`config.mk`:
```
export PLATFORM = asap7
export DESIGN_NAME = frame_drawer
export DESIGN_NICKNAME = d
export VERILOG_FILES = /design/src/rtl/veggie_pkg.sv /design/src/rtl/raster_addr_gen.sv /design/src/rtl/frame_drawer.sv
export SDC_FILE = /design/constraint.sdc
export NUM_CORES = 1
export LEC_CHECK = 0
export BUFFER_PORTS_ARGS = -buffer_cell BUFx4_ASAP7_75t_R
export CAP_MARGIN = 20
export CORE_UTILIZATION = 35
export CORNER = TC
export CTS_BUF_LIST = BUFx16f_ASAP7_75t_R
export DETAILED_ROUTE_END_ITERATION = 8
export SLEW_MARGIN = 20
export SYNTH_ARGS = -nofsm -noshare
export SYNTH_HDL_FRONTEND = slang
export SYNTH_SLANG_ARGS = --single-unit
```
`constraint.sdc`:
```
# times in ps, capacitances in fF
create_clock -name Clk -period 550 [get_ports Clk]
set_input_delay 27.5 -clock Clk [delete_from_list [all_inputs] [get_ports Clk]]
set_output_delay 27.5 -clock Clk [all_outputs]
set_load 0.5 [all_outputs]
```
`src/rtl/veggie_pkg.sv`:
```
// veggie_pkg: shared constants, types and helpers for the frame buffer
// write-side engine (frame_drawer) and its raster address generator.
//   SCREEN_W / SCREEN_H : visible frame size in pixels
//   ADDR_W              : frame buffer address width
//   COORD_W             : width of x/y coordinates and extents
package veggie_pkg;

  localparam int SCREEN_W = 640;
  localparam int SCREEN_H = 480;
  localparam int ADDR_W   = 19;
  localparam int COORD_W  = 10;

  localparam logic [COORD_W-1:0] SCREEN_W_C = COORD_W'(SCREEN_W);
  localparam logic [COORD_W-1:0] SCREEN_H_C = COORD_W'(SCREEN_H);
  localparam logic [ADDR_W-1:0]  ROW_STEP   = ADDR_W'(SCREEN_W);

  typedef enum logic [1:0] {
    OP_FILL  = 2'd0,
    OP_CLEAR = 2'd1,
    OP_PLOT  = 2'd2,
    OP_RSVD  = 2'd3
  } draw_op_t;

  typedef enum logic [1:0] {
    S_IDLE  = 2'd0,
    S_SETUP = 2'd1,
    S_DRAW  = 2'd2,
    S_DONE  = 2'd3
  } draw_state_t;

  typedef struct packed {
    draw_op_t           op;
    logic [COORD_W-1:0] x0;
    logic [COORD_W-1:0] y0;
    logic [COORD_W-1:0] w;
    logic [COORD_W-1:0] h;
    logic [7:0]         color;
  } draw_cmd_t;

  // y*640 built from two shifts (512 + 128) so no multiplier is inferred.
  function automatic logic [ADDR_W-1:0] row_base_of(input logic [COORD_W-1:0] y);
    logic [ADDR_W-1:0] yy;
    yy = ADDR_W'(y);
    return (yy << 9) + (yy << 7);
  endfunction

  // Clamp an extent so it does not run past the screen edge.
  // Caller guarantees start < limit.
  function automatic logic [COORD_W-1:0] clip_len(input logic [COORD_W-1:0] start,
                                                  input logic [COORD_W-1:0] len,
                                                  input logic [COORD_W-1:0] limit);
    logic [COORD_W-1:0] avail;
    avail = limit - start;
    return (len < avail) ? len : avail;
  endfunction

endpackage

```
`src/rtl/raster_addr_gen.sv`:
```
// raster_addr_gen: incremental raster-order address generator.
// Loads a clipped rectangle on start_i and steps one pixel per advance_i,
// left to right within a row, then down to the next row. The address is
// kept incrementally (row base + column), so no multiply is needed.
// Ports:
//   clk_i, rst_i      clock, asynchronous active-high reset
//   start_i           load x0_i/w_i/h_i/row_base_i; address = row_base + x0
//   advance_i         step to the next pixel
//   x0_i, w_i, h_i    left column and clipped extent (w,h >= 1)
//   row_base_i        y0 * SCREEN_W
//   addr_o            address of the current pixel
//   last_pixel_o      current pixel is the bottom-right one
//   x_cnt_o, y_cnt_o  column / row offsets inside the rectangle
module raster_addr_gen
  import veggie_pkg::*;
(
  input  logic               clk_i,
  input  logic               rst_i,
  input  logic               start_i,
  input  logic               advance_i,
  input  logic [COORD_W-1:0] x0_i,
  input  logic [COORD_W-1:0] w_i,
  input  logic [COORD_W-1:0] h_i,
  input  logic [ADDR_W-1:0]  row_base_i,
  output logic [ADDR_W-1:0]  addr_o,
  output logic               last_pixel_o,
  output logic [COORD_W-1:0] x_cnt_o,
  output logic [COORD_W-1:0] y_cnt_o
);

  logic [COORD_W-1:0] x0_q, x0_d;
  logic [COORD_W-1:0] w_q, w_d;
  logic [COORD_W-1:0] h_q, h_d;
  logic [COORD_W-1:0] x_cnt_q, x_cnt_d;
  logic [COORD_W-1:0] y_cnt_q, y_cnt_d;
  logic [ADDR_W-1:0]  row_base_q, row_base_d;
  logic [ADDR_W-1:0]  addr_q, addr_d;
  logic               row_end;

  assign row_end = (x_cnt_q == w_q - COORD_W'(1));

  always_comb begin
    x0_d       = x0_q;
    w_d        = w_q;
    h_d        = h_q;
    x_cnt_d    = x_cnt_q;
    y_cnt_d    = y_cnt_q;
    row_base_d = row_base_q;
    addr_d     = addr_q;
    if (start_i) begin
      x0_d       = x0_i;
      w_d        = w_i;
      h_d        = h_i;
      x_cnt_d    = '0;
      y_cnt_d    = '0;
      row_base_d = row_base_i;
      addr_d     = row_base_i + ADDR_W'(x0_i);
    end else if (advance_i) begin
      if (row_end) begin
        x_cnt_d    = '0;
        y_cnt_d    = y_cnt_q + COORD_W'(1);
        row_base_d = row_base_q + ROW_STEP;
        addr_d     = row_base_q + ROW_STEP + ADDR_W'(x0_q);
      end else begin
        x_cnt_d = x_cnt_q + COORD_W'(1);
        addr_d  = addr_q + ADDR_W'(1);
      end
    end
  end

  always_ff @(posedge clk_i or posedge rst_i) begin
    if (rst_i) begin
      x0_q       <= '0;
      w_q        <= '0;
      h_q        <= '0;
      x_cnt_q    <= '0;
      y_cnt_q    <= '0;
      row_base_q <= '0;
      addr_q     <= '0;
    end else begin
      x0_q       <= x0_d;
      w_q        <= w_d;
      h_q        <= h_d;
      x_cnt_q    <= x_cnt_d;
      y_cnt_q    <= y_cnt_d;
      row_base_q <= row_base_d;
      addr_q     <= addr_d;
    end
  end

  assign addr_o       = addr_q;
  assign last_pixel_o = row_end && (y_cnt_q == h_q - COORD_W'(1));
  assign x_cnt_o      = x_cnt_q;
  assign y_cnt_o      = y_cnt_q;

endmodule

```
`src/rtl/frame_drawer.sv`:
```
// frame_drawer: write-side engine for the 640x480 8bpp frame buffer.
// Accepts FILL / CLEAR / PLOT commands over a valid/ready handshake and
// streams one pixel write per clock in raster order.
// Optional build macro FRAME_DRAWER_VBLANK_WAIT_EN: when defined, a
// non-empty command waits in SETUP for a synchronised falling edge of vs_n
// before drawing; otherwise vs_n is ignored.
// Ports:
//   Clk, Reset                    clock, asynchronous active-high reset
//   cmd_valid / cmd_ready         command handshake
//   cmd_op, cmd_x0, cmd_y0,
//   cmd_w, cmd_h, cmd_color       command fields
//   vs_n                          VGA vertical sync (optional feature only)
//   frame_we, frame_wrAddress,
//   frame_input                   frame buffer write port
//   busy                          command in SETUP or DRAW
//   done                          one-cycle completion pulse
//
// state   | meaning
// IDLE    | ready for a command
// SETUP   | substitute/clip extents, decide empty, compute row base
// DRAW    | one pixel write per clock
// DONE    | completion pulse, back to IDLE
module frame_drawer
  import veggie_pkg::*;
(
  input  logic               Clk,
  input  logic               Reset,
  input  logic               cmd_valid,
  output logic               cmd_ready,
  input  logic [1:0]         cmd_op,
  input  logic [COORD_W-1:0] cmd_x0,
  input  logic [COORD_W-1:0] cmd_y0,
  input  logic [COORD_W-1:0] cmd_w,
  input  logic [COORD_W-1:0] cmd_h,
  input  logic [7:0]         cmd_color,
  input  logic               vs_n,
  output logic               frame_we,
  output logic [ADDR_W-1:0]  frame_wrAddress,
  output logic [7:0]         frame_input,
  output logic               busy,
  output logic               done
);

  draw_state_t state_q, state_d;
  draw_cmd_t   cmd_q, cmd_d;
  logic        frame_we_q, frame_we_d;

  logic [COORD_W-1:0] set_x0, set_y0, set_w, set_h;
  logic               set_empty;
  logic [ADDR_W-1:0]  set_row_base;
  logic               draw_go;
  logic               gen_start, gen_advance, gen_last;
  logic [COORD_W-1:0] unused_x_cnt, unused_y_cnt;

  // Resolve the effective rectangle from the latched command.
  always_comb begin
    set_x0    = cmd_q.x0;
    set_y0    = cmd_q.y0;
    set_w     = cmd_q.w;
    set_h     = cmd_q.h;
    set_empty = 1'b0;
    case (cmd_q.op)
      OP_CLEAR: begin
        set_x0 = '0;
        set_y0 = '0;
        set_w  = SCREEN_W_C;
        set_h  = SCREEN_H_C;
      end
      OP_PLOT: begin
        set_w = COORD_W'(1);
        set_h = COORD_W'(1);
      end
      OP_FILL: ;
      default: set_empty = 1'b1;
    endcase
    if (set_x0 >= SCREEN_W_C || set_y0 >= SCREEN_H_C) begin
      set_empty = 1'b1;
    end else begin
      set_w = clip_len(set_x0, set_w, SCREEN_W_C);
      set_h = clip_len(set_y0, set_h, SCREEN_H_C);
      if (set_w == '0 || set_h == '0) set_empty = 1'b1;
    end
  end

  assign set_row_base = row_base_of(set_y0);

`ifdef FRAME_DRAWER_VBLANK_WAIT_EN
  // [0],[1]: synchroniser, [2]: previous synchronised value for edge detect.
  // Reset high so an idle-high vs_n does not look like a fall after reset.
  logic [2:0] vs_sync_q;

  always_ff @(posedge Clk or posedge Reset) begin
    if (Reset) vs_sync_q <= 3'b111;
    else       vs_sync_q <= {vs_sync_q[1:0], vs_n};
  end

  assign draw_go = vs_sync_q[2] & ~vs_sync_q[1];
`else
  logic unused_vs_n;
  assign unused_vs_n = vs_n;
  assign draw_go     = 1'b1;
`endif

  always_comb begin
    state_d     = state_q;
    cmd_d       = cmd_q;
    gen_start   = 1'b0;
    gen_advance = 1'b0;
    case (state_q)
      S_IDLE: begin
        if (cmd_valid) begin
          cmd_d.op    = draw_op_t'(cmd_op);
          cmd_d.x0    = cmd_x0;
          cmd_d.y0    = cmd_y0;
          cmd_d.w     = cmd_w;
          cmd_d.h     = cmd_h;
          cmd_d.color = cmd_color;
          state_d     = S_SETUP;
        end
      end
      S_SETUP: begin
        // Empty commands finish straight away, even when waiting for vblank.
        if (set_empty) begin
          state_d = S_DONE;
        end else if (draw_go) begin
          gen_start = 1'b1;
          state_d   = S_DRAW;
        end
      end
      S_DRAW: begin
        gen_advance = 1'b1;
        if (gen_last) state_d = S_DONE;
      end
      S_DONE:  state_d = S_IDLE;
      default: state_d = S_IDLE;
    endcase
    frame_we_d = (state_d == S_DRAW);
  end

  always_ff @(posedge Clk or posedge Reset) begin
    if (Reset) begin
      state_q    <= S_IDLE;
      cmd_q      <= '0;
      frame_we_q <= 1'b0;
    end else begin
      state_q    <= state_d;
      cmd_q      <= cmd_d;
      frame_we_q <= frame_we_d;
    end
  end

  raster_addr_gen u_addr_gen (
    .clk_i        (Clk),
    .rst_i        (Reset),
    .start_i      (gen_start),
    .advance_i    (gen_advance),
    .x0_i         (set_x0),
    .w_i          (set_w),
    .h_i          (set_h),
    .row_base_i   (set_row_base),
    .addr_o       (frame_wrAddress),
    .last_pixel_o (gen_last),
    .x_cnt_o      (unused_x_cnt),
    .y_cnt_o      (unused_y_cnt)
  );

  assign frame_we    = frame_we_q;
  assign frame_input = cmd_q.color;
  assign cmd_ready   = (state_q == S_IDLE);
  assign busy        = (state_q == S_SETUP) || (state_q == S_DRAW);
  assign done        = (state_q == S_DONE);

endmodule

```
==> results of run 1 <==
## per-layer routing
metal | wire length [µm] | track usage | up-vias | share of wire
M7 | 0 | 0 | - | 0
M6 | 0 | 0 | 0 | 0
M5 | 50 | 0.01399 | 0 | 0.016
M4 | 213 | 0.01866 | 55 | 0.067
M3 | 1491 | 0.1441 | 475 | 0.47
M2 | 1418 | 0.1947 | 6101 | 0.45
M1 | - | - | 4154 | -
## final cells by class
| cell class | count | share of cell area |
|---|---|---|
| inverters | 82 | 0.02092 |
| tie cells | 134 | 0.03350 |
| well taps | 150 | 0.02500 |
| repair buffers | 177 | 0.09467 |
| clock buffers | 17 | 0.03117 |
| multi-input cells | 799 | 0.4990 |
| flip-flops and latches | 134 | 0.2904 |
| clock inverters | 15 | 0.005334 |
## cell families (layout without fill, tap and decap cells)
group,after synthesis,after routing,share of synthesized area
buf+inv,163,291,0.06981
other cells,1,134,0.0002946
fa+ha+maj,17,17,0.01600
flops,134,134,0.3421
compound gates,348,348,0.2579
simple gates,341,341,0.2134
xor+xnor,93,93,0.1005
## state kept, by name, summed over array words and instances, names as in the netlist
signal,flops
state_q,2
u_addr_gen.addr_o,19
frame_we,1
u_addr_gen.h_q,10
u_addr_gen.x_cnt_o,10
u_addr_gen.row_base_q,12
u_addr_gen.x0_q,10
u_addr_gen.w_q,10
cmd_q,42
u_addr_gen.y_cnt_o,10
frame_input,8
## worst max-delay path, stage by stage (launching register included)
cell and delay [ps]:
DFFASRHQNx1_ASAP7_75t_R 67, BUFx3_ASAP7_75t_R 35, XOR2x2_ASAP7_75t_R 52, OR2x2_ASAP7_75t_R 33, XNOR2x2_ASAP7_75t_R 36, OR3x1_ASAP7_75t_R 29, AO211x2_ASAP7_75t_R 26, AND2x4_ASAP7_75t_R 24
OR5x1_ASAP7_75t_R 45, AO222x2_ASAP7_75t_R 54, NAND2x2_ASAP7_75t_R 21, BUFx6f_ASAP7_75t_R 30, OA211x2_ASAP7_75t_R 37
## cell usage in the layout, fill, tap and decap left out, types with 4 or more instances in the layout
master                   instances
AND2x2_ASAP7_75t_R              55
NOR2x1_ASAP7_75t_R              41
OAI22x1_ASAP7_75t_R              5
OR4x1_ASAP7_75t_R               15
OR5x1_ASAP7_75t_R                4
NAND2x1_ASAP7_75t_R             66
OR2x2_ASAP7_75t_R               25
XNOR2x2_ASAP7_75t_R             59
DFFASRHQNx1_ASAP7_75t_R        134
INVx1_ASAP7_75t_R               82
AOI211x1_ASAP7_75t_R             5
AOI22x1_ASAP7_75t_R              4
MAJx2_ASAP7_75t_R               15
AND4x1_ASAP7_75t_R              15
TIEHIx1_ASAP7_75t_R            134
NOR3x1_ASAP7_75t_R               8
BUFx2_ASAP7_75t_R               49
AO211x2_ASAP7_75t_R              5
AO21x1_ASAP7_75t_R             107
NAND3x1_ASAP7_75t_R              4
OA21x2_ASAP7_75t_R              93
AO32x1_ASAP7_75t_R               5
AO22x2_ASAP7_75t_R               4
BUFx6f_ASAP7_75t_R              10
OA211x2_ASAP7_75t_R             30
BUFx4_ASAP7_75t_R               83
INVx2_ASAP7_75t_R               10
OR3x1_ASAP7_75t_R               27
BUFx3_ASAP7_75t_R               35
XOR2x2_ASAP7_75t_R              33
AND3x1_ASAP7_75t_R              74
OAI21x1_ASAP7_75t_R             28
AOI21x1_ASAP7_75t_R             41
AO221x1_ASAP7_75t_R             12
BUFx16f_ASAP7_75t_R             17
## what timing repair did
item	4_1_cts	5_1_grt
resized for setup	0	2
setup endpoints to repair	0	19
endpoints found under the hold margin	49	0
setup buffers	0	1
hold buffers	49	0
## how the worst max path moves through the flow
stage                   start                       end  slack [ps]
detailed placement  cmd_q[41]      u_addr_gen.addr_o[4]          22
finish              cmd_q[48]     u_addr_gen.x_cnt_o[0]           9
global placement    cmd_q[41]  u_addr_gen.row_base_q[9]          23
global route        cmd_q[43]     u_addr_gen.x_cnt_o[0]           3
CTS                 cmd_q[38]  u_addr_gen.row_base_q[9]          14
floorplan           cmd_q[49]     u_addr_gen.addr_o[18]           7
## stage by stage
stage	worst slack [ps]	instance area (µm²)	util	total power [µW]
floorplan	7.110	154.3	-	212.0
CTS	13.73	174.8	0.4206	581.0
global placement	22.75	164.8	0.3966	223.1
detailed placement	21.74	164.8	0.3966	223.1
finish	9.370	174.9	0.4210	577.1
global route	2.552	174.9	0.4210	593.2
## power breakdown
part           internal [µW]  switching (µW)  leakage, µW
clock                    218             134      0.00957
combinational           13.2            16.4        0.150
sequential               195               0       0.0227
==> impl_metrics.ini, run 1 <==
[run_status]
status = finished with violations
violations = hold timing

[logic_synthesis]
synth.yosys.warnings = 1
ys_async_sr_fraction = 1.000
synth_top_cell_area_share = 0.3421
synth.area.top_cells = DFFASRHQNx1_ASAP7_75t_R, OA21x2_ASAP7_75t_R, XNOR2x2_ASAP7_75t_R, AO21x1_ASAP7_75t_R, AND3x1_ASAP7_75t_R
synth.top_cells.by_count = DFFASRHQNx1_ASAP7_75t_R, AO21x1_ASAP7_75t_R, OA21x2_ASAP7_75t_R
post_synth_num_cell_types = 45
synth.avg_cell_area_um2 = 0.1354
most_frequent_cell_after_synthesis = DFFASRHQNx1_ASAP7_75t_R
syn-instance-count = 1097
area_leader_netlist = DFFASRHQNx1_ASAP7_75t_R
count_of_state_elements_after_synthesis = 134
seq_area_frac_synth = 0.3421
post_synth_instance_area_um2 = 148.5
ys_dominant_reg_cell = DFFASRHQNx1_ASAP7_75t_R

[routing]
drtIter0Drc = 258
vias = 10790
detailedRoute.firstPassIterationCount = 4
wl_per_cell_um = 2.105
routed_wl_um = 3174
drt-vias-per-instance = 7.152
drc_violations_left = 0
detail-route-antenna-nets = 0

[sta]
grt_setup_unrepaired = false
period_needed_ps = 540.6
setup_viol = 0
worstMarginPinSlew_ps = 233.6
maximum_operating_frequency_mhz = 1850
final.setup.tns_ps = 0
final_max_slew_viol_count = 0
fin_worst_hold_slack_ps = -1.579
worst_clock_skew_ps = 9.167
final_hold_viol_count = 1
slew_headroom = 0.2701
final_min_period_over_clock_period = 0.9830

[setup_path]
slack_of_the_worst_reg_to_reg_path_ps = 9
worstSetupEndpointType = flip-flop
cp_max_fo = 42
worst_r2r_path_depth = 12
worstSetupStartpointType = flip-flop
worstSetupPathType = reg -> reg
crit_required_ps = 588
rr_endpoint = u_addr_gen.x_cnt_o[0]
worstReg2RegStart = cmd_q[48]
worst-endpoint-arrival_ps = 579

[floorplan]
num_io_pins = 85
dieWidth_um = 22.60
dieArea_um2 = 510.7
core_area_um2 = 415.5
chipHeight_um = 22.60
floorplan.rows = 75
effective_utilization_at_floorplan = 0.3574

[clocking]
later_pin_clock_latency_in_the_skew_report_ps = 63
clk_pin_slew_worst_paths_ps = 11
cts_max_level = 4
cts-root-buf = BUFx16f_ASAP7_75t_R
cts-root-to-sink-buffers = 2
numClockSinks = 134
numCtsBuffers = 17
cts_tree = done

[global_routing]
grt_pass1_wl_um = 5046
grt_pass1_vias = 9599
grt_start_max_net_pins = 80
grt_util_all_layers = 0.07590
grt_overflow_total = 0

[placement]
hpwlAfterDp_um = 2402
port_buffers = 83
placedCellCount = 1426
routabilityCongestion = 0.5881

[final_layout]
number_of_standard_cells_in_the_layout_taps_in_and_fillers_out = 1508
fraction_of_layout_instances_using_a_drive_strength_above_1 = 0.3962
layout_area_growth_over_synthesis_pct = 17.81
regArea_um2 = 50.80
multiInputGateArea_um2 = 87.31
diodes = 0
design.final.nets = 1401
layout.filler_cells = 2040

[power]
pwr_density_cell_nw_per_um2 = 3299
vdd_ir_drop_max_mv = 2.737
power_leakage_uw = 0.1824

[min_path]
hold_path.class = in -> async

[run]
cap_viol_max_count = 0
Note: power is estimated with default switching activity, not from simulation.
==> run 2: changes to the inputs <==
- CTS_BUF_LIST: BUFx16f_ASAP7_75t_R -> unset
- SKIP_LAST_GASP: unset -> 1
==> impl_metrics.ini, run 2 (synthesized netlist as in run 1, its figures left out) <==
[run_status]
status = completed

[routing]
drt-vias-per-instance = 6.964
detail-route-antenna-nets = 0
routed_wl_um = 3190
wl_per_cell_um = 2.033
m4_length_um = 222
routed-wl-m3_um = 1508
vias = 10930
routedLengthm2_um = 1412
drtIter0Drc = 236
drc_violations_left = 0
detailedRoute.firstPassIterationCount = 4

[setup_path]
critPathSlowestCell = DFFASRHQNx1_ASAP7_75t_R
cp_cell_sequence = BUFx3 -> XOR2x2 -> OR2x2 -> XNOR2x2 -> OR3x1 -> AO211x2 -> AND2x4 -> OR5x1 -> AO222x2 -> NAND2x2 -> BUFx6f -> OA211x2
cp_max_fo = 36
crit_required_ps = 616
maximum_cell_stage_delay_along_the_critical_path_ps = 69
crit_buf_inv = 2
critPathTopFamily = simple AND/OR/NAND/NOR gates
worstSetupEndpointType = flip-flop
worst-endpoint-arrival_ps = 599
worstSetupPathType = reg -> reg
worstSetupStartpointType = flip-flop

[floorplan]
dieWidth_um = 22.60
floorplan.rows = 75
core_area_um2 = 415.5
num_io_pins = 85
chipHeight_um = 22.60
effective_utilization_at_floorplan = 0.3574
dieArea_um2 = 510.7

[final_layout]
final_cell_mix = DFFASRHQNx1_ASAP7_75t_R, TIEHIx1_ASAP7_75t_R, BUFx2_ASAP7_75t_R
final_core_util = 0.4300
diodes = 0
regMostFlops = cmd_q
layout_area_growth_over_synthesis_pct = 20.32
largest_reg_flops = 42
fraction_of_layout_instances_using_a_drive_strength_above_1 = 0.4235
design.final.nets = 1462
layout.filler_cells = 2040

[sta]
final_max_slew_viol_count = 0
grt_setup_unrepaired = false
slew_headroom = 0.3306
maximum_operating_frequency_mhz = 1877
period_needed_ps = 532.9
setup_viol = 0
final.setup.tns_ps = 0
final_hold_viol_count = 0
final_min_period_over_clock_period = 0.9688
worst_clock_skew_ps = 5.524
worstMarginPinSlew_ps = 214.2

[clocking]
numCtsBuffers = 17
cts_max_level = 4
later_pin_clock_latency_in_the_skew_report_ps = 87
numClockSinks = 134
cts-root-to-sink-buffers = 2
clk_pin_slew_worst_paths_ps = 16
cts_tree = done
cts-root-buf = BUFx4_ASAP7_75t_R

[run]
cap_viol_max_count = 0

[power]
power_leakage_uw = 0.1852
vdd_ir_drop_max_mv = 1.524
pwr_density_cell_nw_per_um2 = 3071

[global_routing]
grt_util_all_layers = 0.07627
grt_start_max_net_pins = 80
grt_pass1_wl_um = 5094
grt_pass1_vias = 9877
grt_overflow_total = 0

[min_path]
hold_path.class = in -> reg

[placement]
hpwlAfterDp_um = 2402
port_buffers = 83
routabilityCongestion = 0.5881
==> run 2: changes by cell type in the layout (fill, tap and decap cells not counted) <==
cell / before / now
BUFx4_ASAP7_75t_R: 83 / 84
BUFx2_ASAP7_75t_R: 49 / 112
BUFx16f_ASAP7_75t_R: 17 / 0
INVx2_ASAP7_75t_R: 10 / 0
BUFx8_ASAP7_75t_R: 0 / 5
INVx1_ASAP7_75t_R: 82 / 80
BUFx10_ASAP7_75t_R: 0 / 21
==> run 2: what timing repair did <==
action	in CTS	in global routing
hold buffers	101	9
hold endpoints to repair	115	12
endpoints found under the setup margin	0	6
setup buffers	0	1
gates resized for setup	0	2
==> run 2: metal layers <==
metal | GRT usage | up-vias | share of wire
M2 | 0.1939 | 6129 | 0.44
M4 | 0.01812 | 47 | 0.070
M3 | 0.1467 | 472 | 0.47
M6 | 0 | 0 | 0
M1 | - | 4278 | -
M5 | 0.01407 | 0 | 0.014
M7 | 0 | - | 0
==> run 2: worst register-to-register path, stage by stage (launching register included) <==
cell and delay (ps):
DFFASRHQNx1_ASAP7_75t_R 69, BUFx3_ASAP7_75t_R 35, XOR2x2_ASAP7_75t_R 53, OR2x2_ASAP7_75t_R 35, XNOR2x2_ASAP7_75t_R 37, OR3x1_ASAP7_75t_R 29, AO211x2_ASAP7_75t_R 26, AND2x4_ASAP7_75t_R 24
OR5x1_ASAP7_75t_R 45, AO222x2_ASAP7_75t_R 54, NAND2x2_ASAP7_75t_R 21, BUFx6f_ASAP7_75t_R 37, OA211x2_ASAP7_75t_R 48
==> run 2: report_power, final <==
| part | switching, µW | total, µW | internal [µW] |
|---|---|---|---|
| combinational | 18.0 | 36.8 | 18.7 |
| clock | 116 | 317 | 201 |
| sequential | 0 | 195 | 195 |
| total | 134 | 549 | 414 |
==> run 2: stage by stage <==
stage	hold slack (ps)	power [µW]	cells	area [µm²]	setup WS, ps
after detailed placement	61.29	223.1	1426	164.8	21.74
after global routing	-0.1517	564.6	1569	178.7	4.085
after floorplan	33.37	212.0	1230	154.3	7.110
after CTS	0.4442	551.2	1559	177.8	15.30
after global placement	61.05	223.1	1426	164.8	22.75
final	4.922	548.8	1569	178.7	17.14
==> run 2: cell type report <==
type                       count  area [µm²]  share of cell area
sequential                   134       50.80              0.2843
tie                          134       5.861             0.03280
timing repair buffer         238       21.01              0.1176
inverter                      82       3.660             0.02048
tap                          150       4.374             0.02448
clock inverter                 3      0.2624            0.001469
clock buffer                  29       5.409             0.03027
multi-input combinational    799       87.31              0.4886
==> run 2: worst paths after layout <==
| path | start | end | slack (ps) | cells after the start |
|---|---|---|---|---|
| worst min-delay path | cmd_w[8] | cmd_q[26] | 5 | 4 |
| min in group asynchronous | Reset | u_addr_gen.w_q[6] | 13 | 4 |
| max in group asynchronous | Reset | u_addr_gen.addr_o[12] | 397 | 5 |
| worst max-delay path | cmd_q[48] | u_addr_gen.row_base_q[9] | 17 | 12 |
| worst max register to register | cmd_q[48] | u_addr_gen.row_base_q[9] | 17 | 12 |
| worst min register to register | cmd_q[25] | cmd_q[25] | 59 | 1 |
==> run 3: changes to the inputs <==
- CORE_UTILIZATION: 35 -> 32
==> impl_metrics.ini, run 3 (synthesized netlist as in run 1, its figures left out) <==
[sta]
final_hold_viol_count = 0
period_needed_ps = 539.4
slew_headroom = 0.2969
final_min_period_over_clock_period = 0.9807
worst_clock_skew_ps = 8.077
setup_viol = 0
final_max_slew_viol_count = 0
maximum_operating_frequency_mhz = 1854
worstMarginPinSlew_ps = 225.0

[setup_path]
crit_required_ps = 608
cp_cell_sequence = AND2x4 -> AO32x1 -> XNOR2x1 -> AO22x1 -> AO221x1 -> OA21x2 -> AND2x4 -> OR5x1 -> AO222x2 -> NAND2x2 -> BUFx10 -> AO22x2
worst_r2r_path_depth = 12
cpMostUsedCell = AND2x4_ASAP7_75t_R
critPathSlowestCell = DFFASRHQNx1_ASAP7_75t_R
worstSetupEndpointType = flip-flop
worst-endpoint-arrival_ps = 597
cp_max_fo = 52
worstSetupPathType = reg -> reg
worstSetupStartpointType = flip-flop
maximum_cell_stage_delay_along_the_critical_path_ps = 74

[placement]
placedCellCount = 1434
hpwlAfterDp_um = 2410
port_buffers = 83
routabilityCongestion = 0.5738

[run]
cap_viol_max_count = 0

[run_status]
status = completed

[final_layout]
number_of_standard_cells_in_the_layout_taps_in_and_fillers_out = 1573
diodes = 0
layout_area_growth_over_synthesis_pct = 21.55
largest_reg_flops = 42
final_core_util = 0.3937
design.final.nets = 1458
layout.filler_cells = 2183
regMostFlops = cmd_q
fraction_of_layout_instances_using_a_drive_strength_above_1 = 0.4219
final_cell_mix = DFFASRHQNx1_ASAP7_75t_R, TIEHIx1_ASAP7_75t_R, AO21x1_ASAP7_75t_R

[routing]
vias = 11020
routed_wl_um = 3274
drt-vias-per-instance = 7.006
detailedRoute.firstPassIterationCount = 4
detail-route-antenna-nets = 0
wl_per_cell_um = 2.081
drtIter0Drc = 308
drc_violations_left = 0

[power]
sw_frac_of_total = 0.2584
logic_pwr_share = 0.057
power_leakage_uw = 0.1895
vdd_ir_drop_max_mv = 2.755
p_int_uw = 461.8
p_seq_frac = 0.313
p_sw_uw = 160.9
clock_power_share = 0.629
pwr_density_cell_nw_per_um2 = 3451

[floorplan]
floorplan.rows = 79
dieWidth_um = 23.54
core_area_um2 = 458.4
chipHeight_um = 23.54
effective_utilization_at_floorplan = 0.3239
num_io_pins = 85
dieArea_um2 = 554.2

[clocking]
later_pin_clock_latency_in_the_skew_report_ps = 82
numClockSinks = 134
numCtsBuffers = 17
cts_tree = done
cts-root-to-sink-buffers = 2
clk_pin_slew_worst_paths_ps = 13
cts-root-buf = BUFx8_ASAP7_75t_R
cts_max_level = 4

[global_routing]
grt_overflow_total = 0
grt_start_max_net_pins = 85
grt_pass1_wl_um = 5210
grt_util_all_layers = 0.07168
grt_pass1_vias = 10130

[min_path]
hold_path.class = in -> async
## run 3: what timing repair did
item                                    CTS  global route
hold endpoints to repair                 67             0
hold buffers                            100             0
endpoints found under the setup margin    0            34
setup buffers                             0             7
resized for setup                         0             4
## run 3: through the flow
step                TNS, ps  cell area, µm²  setup WS (ps)  hold slack [ps]  total power [µW]
floorplan                 0           154.3          7.110            33.37             212.0
global placement          0           165.2          16.09            58.13             223.2
detailed placement        0           165.2          10.55            58.58             223.2
CTS                       0           179.6          6.148            4.646             625.5
global route        -0.7866           180.5        -0.7866            4.797             637.8
finish                    0           180.5          10.61            1.834             622.9
## run 3: worst paths after layout
kind | start | to | slack [ps]
worst min register to register | cmd_q[25] | cmd_q[25] | 58
worst max-delay path | cmd_q[43] | u_addr_gen.x0_q[3] | 11
worst min-delay path | Reset | u_addr_gen.w_q[9] | 2
max in group asynchronous | Reset | u_addr_gen.y_cnt_o[0] | 380
min in group Clk | cmd_w[0] | cmd_q[18] | 8
worst max register to register | cmd_q[43] | u_addr_gen.x0_q[3] | 11
## run 3: cell type report
class / count / area, µm² / share of cell area
Inverter: 82 / 3.660 / 0.02027
Multi-Input combinational cell: 799 / 87.36 / 0.4840
Clock inverter: 9 / 0.7727 / 0.004281
Tie cell: 134 / 5.861 / 0.03247
Timing Repair Buffer: 234 / 21.10 / 0.1169
Tap cell: 158 / 4.607 / 0.02553
Clock buffer: 23 / 6.342 / 0.03514
Sequential cell: 134 / 50.80 / 0.2814
## run 3: metal layers
layer	share of wire	vias up	GRT usage	wire [µm]
M1	-	4270	-	-
M2	0.43	6165	0.1782	1400
M3	0.48	534	0.1411	1575
M4	0.075	51	0.01668	246
M5	0.016	0	0.01398	51
M6	0	0	0	0
M7	0	-	0	0
## run 3: power by group through the flow
stage               sequential, µW  combinational (µW)  clock, µW
finish                         195                35.8        392
global route                   195                38.0        405
CTS                            195                35.5        395
detailed placement             199                23.9          0
global placement               199                23.9          0
floorplan                      200                11.7          0
## run 3: worst max-delay path: cells and delay by family (launching register included)
family                    cells  cell delay (ps)
AOI/OAI and AO/OA             6              231
xor gates and xnor gates      1               32
buffers and inverters         1               33
DFF                           1               74
and+or+nand+nor               4              122
